===== config.mk =====
export PLATFORM = ihp-sg13g2
export DESIGN_NAME = ipm_add_arbiter
export DESIGN_NICKNAME = d
export VERILOG_FILES = /design/src/rtl/ipm_add_arbiter_pkg.sv /design/src/rtl/ipm_add_arbiter_add.sv /design/src/rtl/ipm_add_arbiter.sv
export SDC_FILE = /design/constraint.sdc
export NUM_CORES = 1
export LEC_CHECK = 0
export BUFFER_PORTS_ARGS = -buffer_cell sg13g2_buf_2
export CAP_MARGIN = 20
export CORE_ASPECT_RATIO = 1.4
export CORE_MARGIN = 22
export CORE_UTILIZATION = 46
export DETAILED_ROUTE_END_ITERATION = 6
export HOLD_SLACK_MARGIN = 0.03
export MAX_ROUTING_LAYER = Metal4
export PLACE_DENSITY = 0.89
export SLEW_MARGIN = 20
export SYNTH_ARGS = -nofsm -noshare
export SYNTH_HDL_FRONTEND = slang
export SYNTH_HIERARCHICAL = 1
export SYNTH_SLANG_ARGS = --single-unit

===== constraint.sdc =====
create_clock -name clk -period 1.4 [get_ports clk]
set_input_delay 0.21 -clock clk [delete_from_list [all_inputs] [get_ports clk]]
set_output_delay 0.21 -clock clk [all_outputs]
set_load 0.01 [all_outputs]

===== src/rtl/ipm_add_arbiter_pkg.sv =====
// ============================================================================
// ipm_add_arbiter_pkg : shared IPM width helper and result-register states
// Rev 1.0
// ============================================================================
`default_nettype none

package ipm_add_arbiter_pkg;

    localparam int unsigned BYTE_W = 8;

    typedef enum logic [0:0] {
        ST_EMPTY = 1'b0,
        ST_FULL  = 1'b1
    } res_state_e;

    function automatic int unsigned ipm_data_w(input int unsigned v);
        return v * BYTE_W;
    endfunction

endpackage

`default_nettype wire


===== src/rtl/ipm_add_arbiter_add.sv =====
// ============================================================================
// ipm_add_arbiter_add : IPM masked addition primitive (t = r ^ q)
// Rev 1.0
// ============================================================================
`default_nettype none

module ipm_add_arbiter_add #(
    parameter int unsigned W = 64
) (
    input  logic [W-1:0] r,
    input  logic [W-1:0] q,
    output logic [W-1:0] t
);

    assign t = r ^ q;

endmodule

`default_nettype wire


===== src/rtl/ipm_add_arbiter.sv =====
// ============================================================================
// ipm_add_arbiter : two-requester round-robin front end sharing one IPM adder
// Rev 1.0
// ============================================================================
`default_nettype none

module ipm_add_arbiter
    import ipm_add_arbiter_pkg::*;
#(
    parameter int unsigned V = 8
) (
    input  logic                      clk,
    input  logic                      rst_n,
    input  logic                      req0_valid,
    input  logic                      req1_valid,
    output logic                      req0_ready,
    output logic                      req1_ready,
    input  logic [ipm_data_w(V)-1:0]  req0_r,
    input  logic [ipm_data_w(V)-1:0]  req0_q,
    input  logic [ipm_data_w(V)-1:0]  req1_r,
    input  logic [ipm_data_w(V)-1:0]  req1_q,
    output logic                      out_valid,
    input  logic                      out_ready,
    output logic [ipm_data_w(V)-1:0]  out_t,
    output logic                      out_id
);

    localparam int unsigned DW = ipm_data_w(V);

    res_state_e      state_q, state_d;
    logic            prio_q, prio_d;
    logic [DW-1:0]   out_t_q, out_t_d;
    logic            out_id_q, out_id_d;

    logic            can_accept;
    logic            grant0, grant1;
    logic [DW-1:0]   mux_r, mux_q, sum_t;

    // rst_n gates the grants so nothing is accepted while reset is held.
    always_comb begin
        can_accept = (state_q == ST_EMPTY) || out_ready;
        grant0     = rst_n && can_accept && req0_valid && (!req1_valid || !prio_q);
        grant1     = rst_n && can_accept && req1_valid && (!req0_valid ||  prio_q);
    end

    assign mux_r = grant1 ? req1_r : req0_r;
    assign mux_q = grant1 ? req1_q : req0_q;

    ipm_add_arbiter_add #(
        .W (DW)
    ) u_add (
        .r (mux_r),
        .q (mux_q),
        .t (sum_t)
    );

    always_comb begin
        state_d  = state_q;
        prio_d   = prio_q;
        out_t_d  = out_t_q;
        out_id_d = out_id_q;
        if (grant0 || grant1) begin
            state_d  = ST_FULL;
            out_t_d  = sum_t;
            out_id_d = grant1;
            prio_d   = !grant1;
        end else if ((state_q == ST_FULL) && out_ready) begin
            state_d  = ST_EMPTY;
        end
    end

    always_ff @(posedge clk or negedge rst_n) begin
        if (!rst_n) begin
            state_q  <= ST_EMPTY;
            prio_q   <= 1'b0;
            out_t_q  <= '0;
            out_id_q <= 1'b0;
        end else begin
            state_q  <= state_d;
            prio_q   <= prio_d;
            out_t_q  <= out_t_d;
            out_id_q <= out_id_d;
        end
    end

    assign req0_ready = grant0;
    assign req1_ready = grant1;
    assign out_valid  = (state_q == ST_FULL);
    assign out_t      = out_t_q;
    assign out_id     = out_id_q;

endmodule

`default_nettype wire


Yosys cells after proc, flatten, opt, wreduce, memory -nomap -nowiden --
Cells that the tools add are included. Widths: inputs -> output; s select.
Storage, ports and cells: register bits after elaboration 67
Cells by class: reductions and logical operators 15, mux-type cells 4, bitwise logic cells 2
Operators with widths (number):
- $mux 64 | 2
- $xor 64x64->64 | 1
- $logic_and 1x1->1 | 6
- $logic_not 1->1 | 4
- $logic_or 1x1->1 | 4
- $mux 1 | 2
- $reduce_bool 2->1 | 1
- $not 1->1 | 1

Longest topological paths before layout --
Gate-level depths: netlist of run 1.
depth in word-level cells 7, mapped depth 8, gate-level depth less buffers 6

Modules after synthesis --
Netlist of run 1, hierarchy kept.
By module, submodules not included:
- ipm_add_arbiter | instances 1, area each 7498.9 um^2, cells each 293
- ipm_add_arbiter_add | instances 1, area each 929.0 um^2, cells each 64

Least setup slack after synthesis of run 1 --
OpenSTA, ideal clock, no wires.
kind input to register, start point in out_ready, end point reg out_t_q[11], in the netlist out_t[11], path slack 121 ps, setup time 122 ps, arrival time 1157 ps, path buffers 2, stages 8, cell sequence nand2b_2 > nand4_1 > inv_4 > buf_16 > buf_8 > mux2_2 > xor2_1 > mux2_1
On the way: cells in the longest elaborated chain, start to end 6, elaborated cells on any way between the ends 10, classes of those cells 2 x mux; 1 x bitwise; 7 x reduce/logical
Ends and longest elaborated chain:
- from (decl) | line ipm_add_arbiter.sv:23 | input logic out_ready,
- $logic_or 1x1->1 | line ipm_add_arbiter.sv:41 | can_accept = (state_q == ST_EMPTY) || out_ready;
- $logic_and 1x1->1 (3 in a row) | line ipm_add_arbiter.sv:43 | grant1 = rst_n && can_accept && req1_valid && (!req0_valid || prio_q);
- $mux 64 | line ipm_add_arbiter.sv:46 | assign mux_r = grant1 ? req1_r : req0_r;
- named net mux_r[11] | line ipm_add_arbiter.sv:37 | logic [DW-1:0] mux_r, mux_q, sum_t;
- $xor 64x64->64 | line ipm_add_arbiter_add.sv:15 | assign t = r ^ q;
- named net sum_t[11] | line ipm_add_arbiter.sv:37
- to (signal assigned) | line ipm_add_arbiter.sv:81 | out_t_q <= out_t_d;
- to (decl) | line ipm_add_arbiter.sv:32 | logic [DW-1:0] out_t_q, out_t_d;
The timed path passes the listed nets, and every way through them passes these cells. A chain may end at the register's enable or synchronous reset.

Final worst setup path of run 1 --
start point reg prio_q, end point reg out_t_q[53], in the netlist out_t[53]
On the way: cells in the longest elaborated chain, start to end 4, elaborated cells on any way between the ends 9, classes of those cells 2 x mux; 1 x bitwise; 6 x reduce/logical
Ends and longest elaborated chain:
- from (decl) | line ipm_add_arbiter.sv:31 | logic prio_q, prio_d;
- from (signal assigned) | line ipm_add_arbiter.sv:80 | prio_q <= prio_d;
- $logic_or 1x1->1 | line ipm_add_arbiter.sv:43
- $logic_and 1x1->1 | line ipm_add_arbiter.sv:43
- $mux 64 | line ipm_add_arbiter.sv:46
- named net mux_r[53] | line ipm_add_arbiter.sv:37
- $xor 64x64->64 | line ipm_add_arbiter_add.sv:15
- named net sum_t[53] | line ipm_add_arbiter.sv:37
The timed path passes the listed nets, and every way through them passes these cells.

==> flow_metrics.env, run 1 <==
export IMPL_status="finished with violations"
export IMPL_violations="fanout limit"
export IMPL_syn_num_nets=618
export IMPL_cts_buffers=17
export IMPL_syn2layout_area_growth_pct=47.75
export IMPL_skew_ns=0.005554
export IMPL_hold_viol=0
export IMPL_insertedDiodeCount=0
export IMPL_cts_setup_buffers=0
export IMPL_yosysMostFrequentCell="mux2_1"
export IMPL_grt_first_pass_wirelength_mm=34.47
export IMPL_cts_resized=0
export IMPL_worstPathRequired_ns=1.57
export IMPL_r2r_end="out_t[53]"
export IMPL_drc=0
export IMPL_pre_cts_ws_ns=0.002313
export IMPL_maxSlewViolCount=0
export IMPL_avgSynthCellArea_um2=23.61
export IMPL_synth_cells=357
export IMPL_yosys_area_top_type_share_pct=38.95
export IMPL_initial_core_util_pct=46.47
export IMPL_r2r_start="prio_q"
export IMPL_wl_per_cell_um=33.72
export IMPL_hold_depth=3
export IMPL_yosys_most_used_dff="dfrbpq_1"
export IMPL_hp_start="req0_valid"
export IMPL_slew_headroom_pct=89.89
export IMPL_synthMuxAreaShare_pct=43.27
export IMPL_cts_root_buf="buf_8"
export IMPL_routabilityCongestion=0.8112
export IMPL_p_leak_nw=485.6
export IMPL_firstDrtPassIters=4
export IMPL_maxCapViolations=0
export IMPL_hpwl_mm=22.05
export IMPL_ys_ff_latch=67
export IMPL_cts_tree="built"
export IMPL_ant_nets=0
export IMPL_clock_path_buffers=2
export IMPL_coreArea_um2=18140
export IMPL_viasPerCell=5.406
export IMPL_nets=993
export IMPL_yosysSeqAreaShare_pct=38.95
export IMPL_cts_hold_buf=0
export IMPL_cp_arrival_ns=1.50
export IMPL_maxUsedRoutingLayer="Metal4"
export IMPL_fp_dieW_um=158.4
export IMPL_synth_top_cell_by_area="dfrbpq_1"
export IMPL_ys_warn_count=4
export IMPL_worstMarginPinSlew_ns=0.2534
export IMPL_p_per_area_nw_per_um2=633.1
export IMPL_grt_pass1_vias=4234
export IMPL_grt_antenna_before_repair=0
export IMPL_drive_gt1_share_pct=62.05
export IMPL_critPathLaunch="prio_q"
export IMPL_taps=0
export IMPL_drv_fanout=1
export IMPL_finalSetupViolCount=0
export IMPL_clkSinkCount=67
export IMPL_vias=4017
export IMPL_ys_types=20
export IMPL_num_rows=42
export IMPL_post_route_period_util_pct=94.74
export IMPL_hold_class="in2reg"
export IMPL_netlist_area_um2=8428
export IMPL_period_needed_ns=1.326
export IMPL_num_fill_cells=795
export IMPL_synth_commonest_cells="mux2_1, mux2_2, dfrbpq_1"
export IMPL_yosys_top_cells_area="dfrbpq_1, mux2_1, mux2_2, xor2_1, buf_8"
export IMPL_drtIter0Drc=189
export IMPL_rsz0062_at_grt="false"
export IMPL_detail_route_wirelength_metal2_mm=14.25
export IMPL_ioPinCount=329
export IMPL_grt_start_max_net_pins=17
export IMPL_reg2reg_setup_slack_ns=0.07
export IMPL_setup_tns_final_ns=0
export IMPL_rr_worst_depth=9
export IMPL_worst_slack_ns=0.07369
export IMPL_cp_start_kind="flop"
export IMPL_finalPower_mw=7.883
export IMPL_cp_end_kind="flop"
export IMPL_synth_compound_area_share_pct=0.2583
export IMPL_crit_fanout=7
export IMPL_synthXorXnorAreaFrac_pct=11.02
export IMPL_cts_clk_slew_worst_paths_ns=0.03
export IMPL_grt_overflow=0
export IMPL_synth_comb_area_leader="multiplexers"
export IMPL_grt_use_total_pct=14.00
export IMPL_metal4_length_mm=1.255
export IMPL_peakVddDrop_v=0.007136
export IMPL_clk_latency_ns=0.29
export IMPL_die_h_um=204.2
export IMPL_die_area_um2=32340
export IMPL_max_freq_mhz=754.0
export IMPL_min_to="prio_q"
export IMPL_dr_wl_metal3_mm=9.544
export IMPL_routed_wl_mm=25.05
export IMPL_io_buffers=328
export IMPL_critical_path_class="reg2reg"
export IMPL_synth_simple_area_share_pct=0.9688
export IMPL_ctsHtreeMaxLevel=4
## cell families after synthesis
logic type      after synthesis
compound gates                2
buf+inv                      24
mux                         192
flops                        67
xor+xnor                     64
simple gates                  8
## metrics by stage
stage | instance area [um^2] | hold WS (ns) | std cells | utilization, %
global route | 12450 | 0.1956 | 743 | 68.66
global placement | 11630 | 0.3077 | 713 | 64.13
finish | 12450 | 0.2022 | 743 | 68.66
floorplan | 8428 | 0.2995 | 357 | -
detailed placement | 11630 | 0.3027 | 713 | 64.13
CTS | 12450 | 0.1898 | 743 | 68.65
## registers in the layout (all words and copies together) (netlist names)
name,count
out_id,1
out_t,64
out_valid,1
prio_q,1
## critical path, cell delays in order, from the launching register on
cell	delay, ns
dfrbpq_1	0.19
nand2b_1	0.08
nand4_1	0.12
buf_4	0.11
inv_4	0.07
buf_8	0.10
buf_2	0.10
mux2_2	0.19
xor2_1	0.12
mux2_1	0.13
## cell type report
| class | instances | area, um^2 | area share, % |
|---|---|---|---|
| inverters | 2 | 16.33 | 0.1311 |
| clock inverters | 13 | 70.76 | 0.5683 |
| flip-flops and latches | 67 | 3282 | 26.36 |
| repair buffers | 378 | 3654 | 29.35 |
| clock buffers | 17 | 749.3 | 6.018 |
| multi-input cells | 266 | 4679 | 37.58 |
## report_power, final
| group | internal (mW) | switching [mW] |
|---|---|---|
| clock | 1.73 | 0.691 |
| sequential | 3.30 | 0.193 |
| combinational | 1.20 | 0.763 |
| total | 6.24 | 1.65 |
## layer usage
metal / up-vias / track usage [%]
Metal2: 1820 / 27.98
Metal1: 2092 / -
Metal5: - / -
Metal3: 105 / 13.48
Metal4: 0 / 0.6839
## how the worst max path moves through the flow
stage,endpoint,slack (ns)
after floorplan,out_t[11],0.12
after global placement,out_t[47],0.03
after detailed placement,out_t[53],0.002
after CTS,out_t[53],0.05
after global routing,out_t[45],0.004
final,out_t[53],0.07
## layout by cell type (no fill, tap or decap), drive strengths merged
master	n
nand3	1
buf	395
nand2	2
xor2	64
mux2	192
or2	1
o21ai	1
nand4	1
nand2b	2
a21o	1
inv	15
and4	1
dfrbpq	67
Note: power is estimated with default switching activity, not from simulation.
==> run 2, diff against run 1 <==
Settings changed: CAP_MARGIN 20 to unset, CORE_UTILIZATION 46 to 41, PLACE_DENSITY 0.89 to 0.84.
Clock period 1.4 ns to 1.2 ns, I/O delays scaled along.
==> run 2 against run 1 <==
Compared with the run above:
- the flow finishes with violations (fanout limit, setup timing)
- combinational power increased by 25%
- cell area grew 5.0%
- first-iteration DRC count decreased by 9.0%
- sequential share of layout area fell by 1.2 points
- cell count grew 2.0%
- core utilization decreased by 3.7 points
- via count rose by 0.97%
- clock skew is 0.0029 ns lower
- total power increased by 19%
- register-to-register slack got worse by 0.13 ns
- largest cell class unchanged
- clock power grew 17%
==> flow_metrics.env, run 2 (synthesis results as in run 1) <==
export IMPL_post_route_period_util_pct=104.5
export IMPL_status="finished with violations"
export IMPL_firstDrtPassIters=4
export IMPL_hold_depth=4
export IMPL_routed_wl_mm=25.90
export IMPL_syn2layout_area_growth_pct=55.11
export IMPL_nets=1008
export IMPL_fin_hold_ws_ns=0.1859
export IMPL_maxSlewViolCount=0
export IMPL_ioPinCount=329
export IMPL_detail_route_wirelength_metal2_mm=14.92
export IMPL_cp_cell_sequence="nand2b_2 -> nand4_1 -> buf_2 -> inv_8 -> buf_16 -> buf_2 -> mux2_1 -> xor2_1 -> mux2_1"
export IMPL_cp_buffers_inverters=4
export IMPL_hp_start="out_ready"
export IMPL_finalPower_mw=9.372
export IMPL_io_buffers=328
export IMPL_grt_antenna_before_repair=0
export IMPL_grt_overflow=0
export IMPL_drive_gt1_share_pct=63.19
export IMPL_initial_core_util_pct=41.89
export IMPL_die_h_um=213.6
export IMPL_rr_worst_depth=9
export IMPL_skew_ns=0.002656
export IMPL_layout_common_cells="buf_2, mux2_1, mux2_2"
export IMPL_drtIter0Drc=172
export IMPL_fp_dieW_um=165.2
export IMPL_grt_pass1_vias=4366
export IMPL_path_delay_family="buffers and inverters"
export IMPL_max_freq_mhz=797.7
export IMPL_worstMarginPinSlew_ns=0.2280
export IMPL_worst_slack_ns=-0.05353
export IMPL_insertedDiodeCount=0
export IMPL_largest_register_ffs=64
export IMPL_clock_path_buffers=2
export IMPL_r2r_start="out_valid"
export IMPL_wl_per_cell_um=34.16
export IMPL_rsz0062_at_grt="true"
export IMPL_cp_arrival_ns=1.42
export IMPL_hpwl_mm=22.44
export IMPL_viasPerCell=5.351
export IMPL_drv_fanout=1
export IMPL_hold_class="in2reg"
export IMPL_hold_viol=0
export IMPL_die_area_um2=35290
export IMPL_p_per_area_nw_per_um2=716.9
export IMPL_period_needed_ns=1.254
export IMPL_drc=0
export IMPL_min_to="out_valid"
export IMPL_cp_end_kind="flop"
export IMPL_grt_first_pass_wirelength_mm=35.60
export IMPL_num_fill_cells=939
export IMPL_reg2reg_setup_slack_ns=-0.05
export IMPL_cts_tree="built"
export IMPL_cts_buffers=17
export IMPL_maxCapViolations=0
export IMPL_finalSetupViolCount=37
export IMPL_ant_nets=0
export IMPL_peakVddDrop_v=0.01138
export IMPL_p_leak_nw=583.9
export IMPL_worstPathRequired_ns=1.37
export IMPL_coreArea_um2=20120
export IMPL_mostFrequentLayoutCell="buf_2"
export IMPL_cpPeakStageDelay_ns=0.19
export IMPL_violations="fanout limit, setup timing"
export IMPL_cp_start_kind="flop"
export IMPL_critical_path_class="reg2reg"
export IMPL_slew_headroom_pct=90.91
export IMPL_r2r_end="out_t[6]"
export IMPL_ctsHtreeMaxLevel=4
export IMPL_num_rows=44
export IMPL_metal4_length_um=386
export IMPL_cts_root_buf="buf_8"
export IMPL_slowest_stage="dfrbpq_2"
export IMPL_grt_start_max_net_pins=17
export IMPL_cts_clk_slew_worst_paths_ns=0.03
export IMPL_clk_latency_ns=0.29
export IMPL_vias=4056
export IMPL_clkSinkCount=67
export IMPL_routabilityCongestion=0.8264
export IMPL_grt_use_total_pct=13.09
export IMPL_dr_wl_metal3_mm=10.59
export IMPL_crit_fanout=8
export IMPL_pre_cts_ws_ns=-0.1858
export IMPL_taps=0
## run 2: worst max-delay path by stage
stage	cells after the start	from	slack (ns)	endpoint
after global routing	9	out_valid	-0.09	out_t[12]
after CTS	9	prio_q	-0.06	out_t[6]
final	9	out_valid	-0.05	out_t[6]
after floorplan	8	prio_q	-0.03	out_t[11]
after global placement	6	rst_n	-0.15	out_t[0]
after detailed placement	6	rst_n	-0.19	out_t[6]
## run 2: final cells by class
class,instances,area (um^2),share of cell area [%]
sequential,67,3286,25.14
clock inverter,13,70.76,0.5413
clock buffer,17,749.3,5.732
timing repair buffer,393,4264,32.62
inverter,2,23.59,0.1804
multi-input combinational,266,4679,35.79
## run 2: timing repair
action,in CTS,in global routing
gates cloned,0,0
hold buffers,0,0
setup buffers,4,1
resized for setup,40,11
setup endpoints to repair,65,63
pin swaps,20,8
## run 2: report_power, final
| part | switching [mW] | internal, mW |
|---|---|---|
| clock | 0.811 | 2.02 |
| sequential | 0.226 | 3.85 |
| combinational | 0.934 | 1.53 |
| total | 1.97 | 7.40 |
## run 2: tightest hold or removal path, stage by stage
cell and delay (ns):
buf_2 0.05, nand2b_2 0.08, buf_1 0.08, nand2_1 0.05
## run 2: layer usage
metal / global-route usage (%) / up-vias / part of all wire (%)
Metal5: - / - / 0
Metal3: 13.61 / 68 / 41
Metal2: 25.46 / 1867 / 58
Metal1: - / 2121 / -
Metal4: 0.06442 / 0 / 1.5
## run 2: metrics by stage
step	util, %	setup TNS (ns)	std cells	area, um^2
floorplan	-	-1.740	357	8428
global placement	57.86	-9.566	723	11640
detailed placement	57.86	-11.01	723	11640
CTS	64.37	-1.723	757	12950
global route	64.98	-3.694	758	13070
finish	64.98	-0.3958	758	13070
==> run 3, diff against run 2 <==
Settings changed: ABC_CLOCK_PERIOD_IN_PS set to 1200, GPL_TIMING_DRIVEN set to 0.
==> run 3 against run 2 <==
Compared with the run above:
- the run still ends with fanout limit, setup timing unresolved
- combinational power up 4%
- cell area increased by 2.7%
- critical path depth up 5
- critical path type unchanged
- largest power group unchanged
==> flow_metrics.env, run 3 (synthesis results as in run 1) <==
export IMPL_grt_antenna_before_repair=0
export IMPL_place_inst=716
export IMPL_setup_tns_final_ns=-9.527
export IMPL_routed_wl_mm=27.30
export IMPL_layout_common_cells="buf_2, mux2_1, mux2_2"
export IMPL_viasPerCell=5.554
export IMPL_die_area_um2=35290
export IMPL_die_h_um=213.6
export IMPL_crit_fanout=2
export IMPL_r2r_start="prio_q"
export IMPL_hold_depth=3
export IMPL_grt_overflow=0
export IMPL_nets=1017
export IMPL_maxSlewViolCount=0
export IMPL_reg2reg_setup_slack_ns=-0.19
export IMPL_cts_buffers=17
export IMPL_ctsHtreeMaxLevel=4
export IMPL_rr_worst_depth=14
export IMPL_grt_pass1_vias=4504
export IMPL_drtIter0Drc=182
export IMPL_grt_use_total_pct=13.82
export IMPL_path_delay_family="buffers and inverters"
export IMPL_cp_buffers_inverters=11
export IMPL_insertedDiodeCount=0
export IMPL_grt_first_pass_wirelength_mm=37.22
export IMPL_switching_share_pct=21.07
export IMPL_instances_no_fill=767
export IMPL_ant_nets=0
export IMPL_hold_viol=0
export IMPL_hp_start="out_ready"
export IMPL_cpPeakStageDelay_ns=0.18
export IMPL_grt_start_max_net_pins=17
export IMPL_cts_tree="built"
export IMPL_hold_class="in2reg"
export IMPL_largest_register_ffs=64
export IMPL_cts_hold_buf=0
export IMPL_cp_arrival_ns=1.56
export IMPL_worstPathRequired_ns=1.38
export IMPL_cts_root_buf="buf_8"
export IMPL_cp_cell_sequence="nand2b_1 -> nand4_1 -> buf_2 -> buf_1 -> buf_1 -> buf_1 -> buf_1 -> buf_1 -> buf_1 -> buf_1 -> buf_1 -> buf_1 -> buf_2 -> a21o_1"
export IMPL_drc=0
export IMPL_p_switching_mw=1.994
export IMPL_worstMarginPinSlew_ns=0.2336
export IMPL_fin_hold_ws_ns=0.1104
export IMPL_detail_route_wirelength_metal2_mm=15.02
export IMPL_finalPower_mw=9.465
export IMPL_wl_per_cell_um=35.59
export IMPL_num_rows=44
export IMPL_combPwrFrac_pct=27.0
export IMPL_taps=0
export IMPL_firstDrtPassIters=4
export IMPL_p_leak_nw=573.2
export IMPL_io_buffers=328
export IMPL_initial_core_util_pct=41.89
export IMPL_slowest_stage="dfrbpq_2"
export IMPL_peakVddDrop_v=0.01633
export IMPL_drv_fanout=1
export IMPL_regArea_um2=3284
export IMPL_p_seq_share_pct=43.0
export IMPL_critPathMostFrequentCell="buf_1"
export IMPL_post_route_period_util_pct=115.6
export IMPL_rsz0062_at_grt="true"
export IMPL_num_fill_cells=916
export IMPL_status="finished with violations"
export IMPL_maxCapViolations=0
export IMPL_clock_power_share_pct=30.0
export IMPL_metal4_length_um=719
export IMPL_multi_input_area_um2=4679
export IMPL_coreArea_um2=20120
export IMPL_r2r_end="prio_q"
export IMPL_drive_gt1_share_pct=63.75
export IMPL_dr_wl_metal3_mm=11.56
export IMPL_clkSinkCount=67
export IMPL_p_per_area_nw_per_um2=704.9
export IMPL_period_needed_ns=1.387
export IMPL_clock_path_buffers=2
export IMPL_vias=4260
export IMPL_cts_clk_slew_worst_paths_ns=0.03
export IMPL_violations="fanout limit, setup timing"
export IMPL_slew_headroom_pct=90.68
export IMPL_mostFrequentLayoutCell="buf_2"
export IMPL_p_int_mw=7.471
export IMPL_syn2layout_area_growth_pct=59.33
export IMPL_worst_slack_ns=-0.1870
export IMPL_skew_ns=0.009772
export IMPL_critical_path_class="reg2reg"
export IMPL_hpwl_mm=23.16
export IMPL_pre_cts_ws_ns=-1.370
export IMPL_ioPinCount=329
export IMPL_clk_latency_ns=0.29
export IMPL_max_freq_mhz=721.0
export IMPL_cp_end_kind="flop"
export IMPL_routabilityCongestion=0.8044
export IMPL_min_to="out_valid"
export IMPL_fp_dieW_um=165.2
export IMPL_finalSetupViolCount=66
export IMPL_cp_start_kind="flop"
[run 3: cell count changes in the layout (fill, tap and decap cells not counted)]
cell      previous run  this run
buf_8               14        10
dfrbpq_2             2         1
inv_4                0         1
buf_2              338       342
buf_1               25        23
inv_8                1         0
buf_16              31        40
dfrbpq_1            65        66
buf_4                2         4
[run 3: worst max-delay path by stage]
stage               slack (ns)  depth (start not counted)        end  startpoint
floorplan                -0.03                          8  out_t[11]      prio_q
global placement         -1.12                          8  out_t[47]       rst_n
detailed placement       -1.37                         12   out_t[7]       rst_n
CTS                      -0.19                         11  out_t[54]      prio_q
global route             -0.29                         14     prio_q      prio_q
finish                   -0.19                         14     prio_q      prio_q
[run 3: through the flow]
| stage | cell area, um^2 | utilization [%] |
|---|---|---|
| after CTS | 13300 | 66.09 |
| after detailed placement | 11630 | 57.80 |
| after global routing | 13430 | 66.75 |
| after floorplan | 8428 | - |
| after global placement | 11400 | 56.68 |
| final | 13430 | 66.75 |
[run 3: power by group through the flow]
stage	Sequential, mW	Combinational (mW)	Clock [mW]
2_1_floorplan	4.18	1.11	0
3_5_place_dp	4.09	2.32	0
5_1_grt	4.12	2.71	2.99
6_report	4.07	2.55	2.84
4_1_cts	4.08	2.53	2.89
3_3_place_gp	4.07	2.23	0
[run 3: what timing repair did]
item,in CTS,in global routing
setup buffers,12,11
gates resized for setup,69,4
endpoints found under the setup margin,67,65
pin swaps,13,4
[run 3: cell type report]
class	instances	share of cell area, %
multi-input combinational	266	34.85
timing repair buffer	381	30.32
sequential	67	24.46
clock buffer	17	5.580
buffer	21	4.148
clock inverter	13	0.5270
inverter	2	0.1216
[run 3: worst reg2reg max path, delay by kind of cell (launching register included)]
family          cells  stage delay (ns)
buf+inv            11             0.81
flops               1             0.18
simple gates        2             0.18
compound gates      1             0.10
[run 3: per-layer routing]
metal   vias up  track usage (%)  part of all wire (%)
Metal1     2139                -                     -
Metal2     2021            26.15                    55
Metal3      100            14.92                    42
Metal4        0          0.09018                   2.6
Metal5        -                -                     0
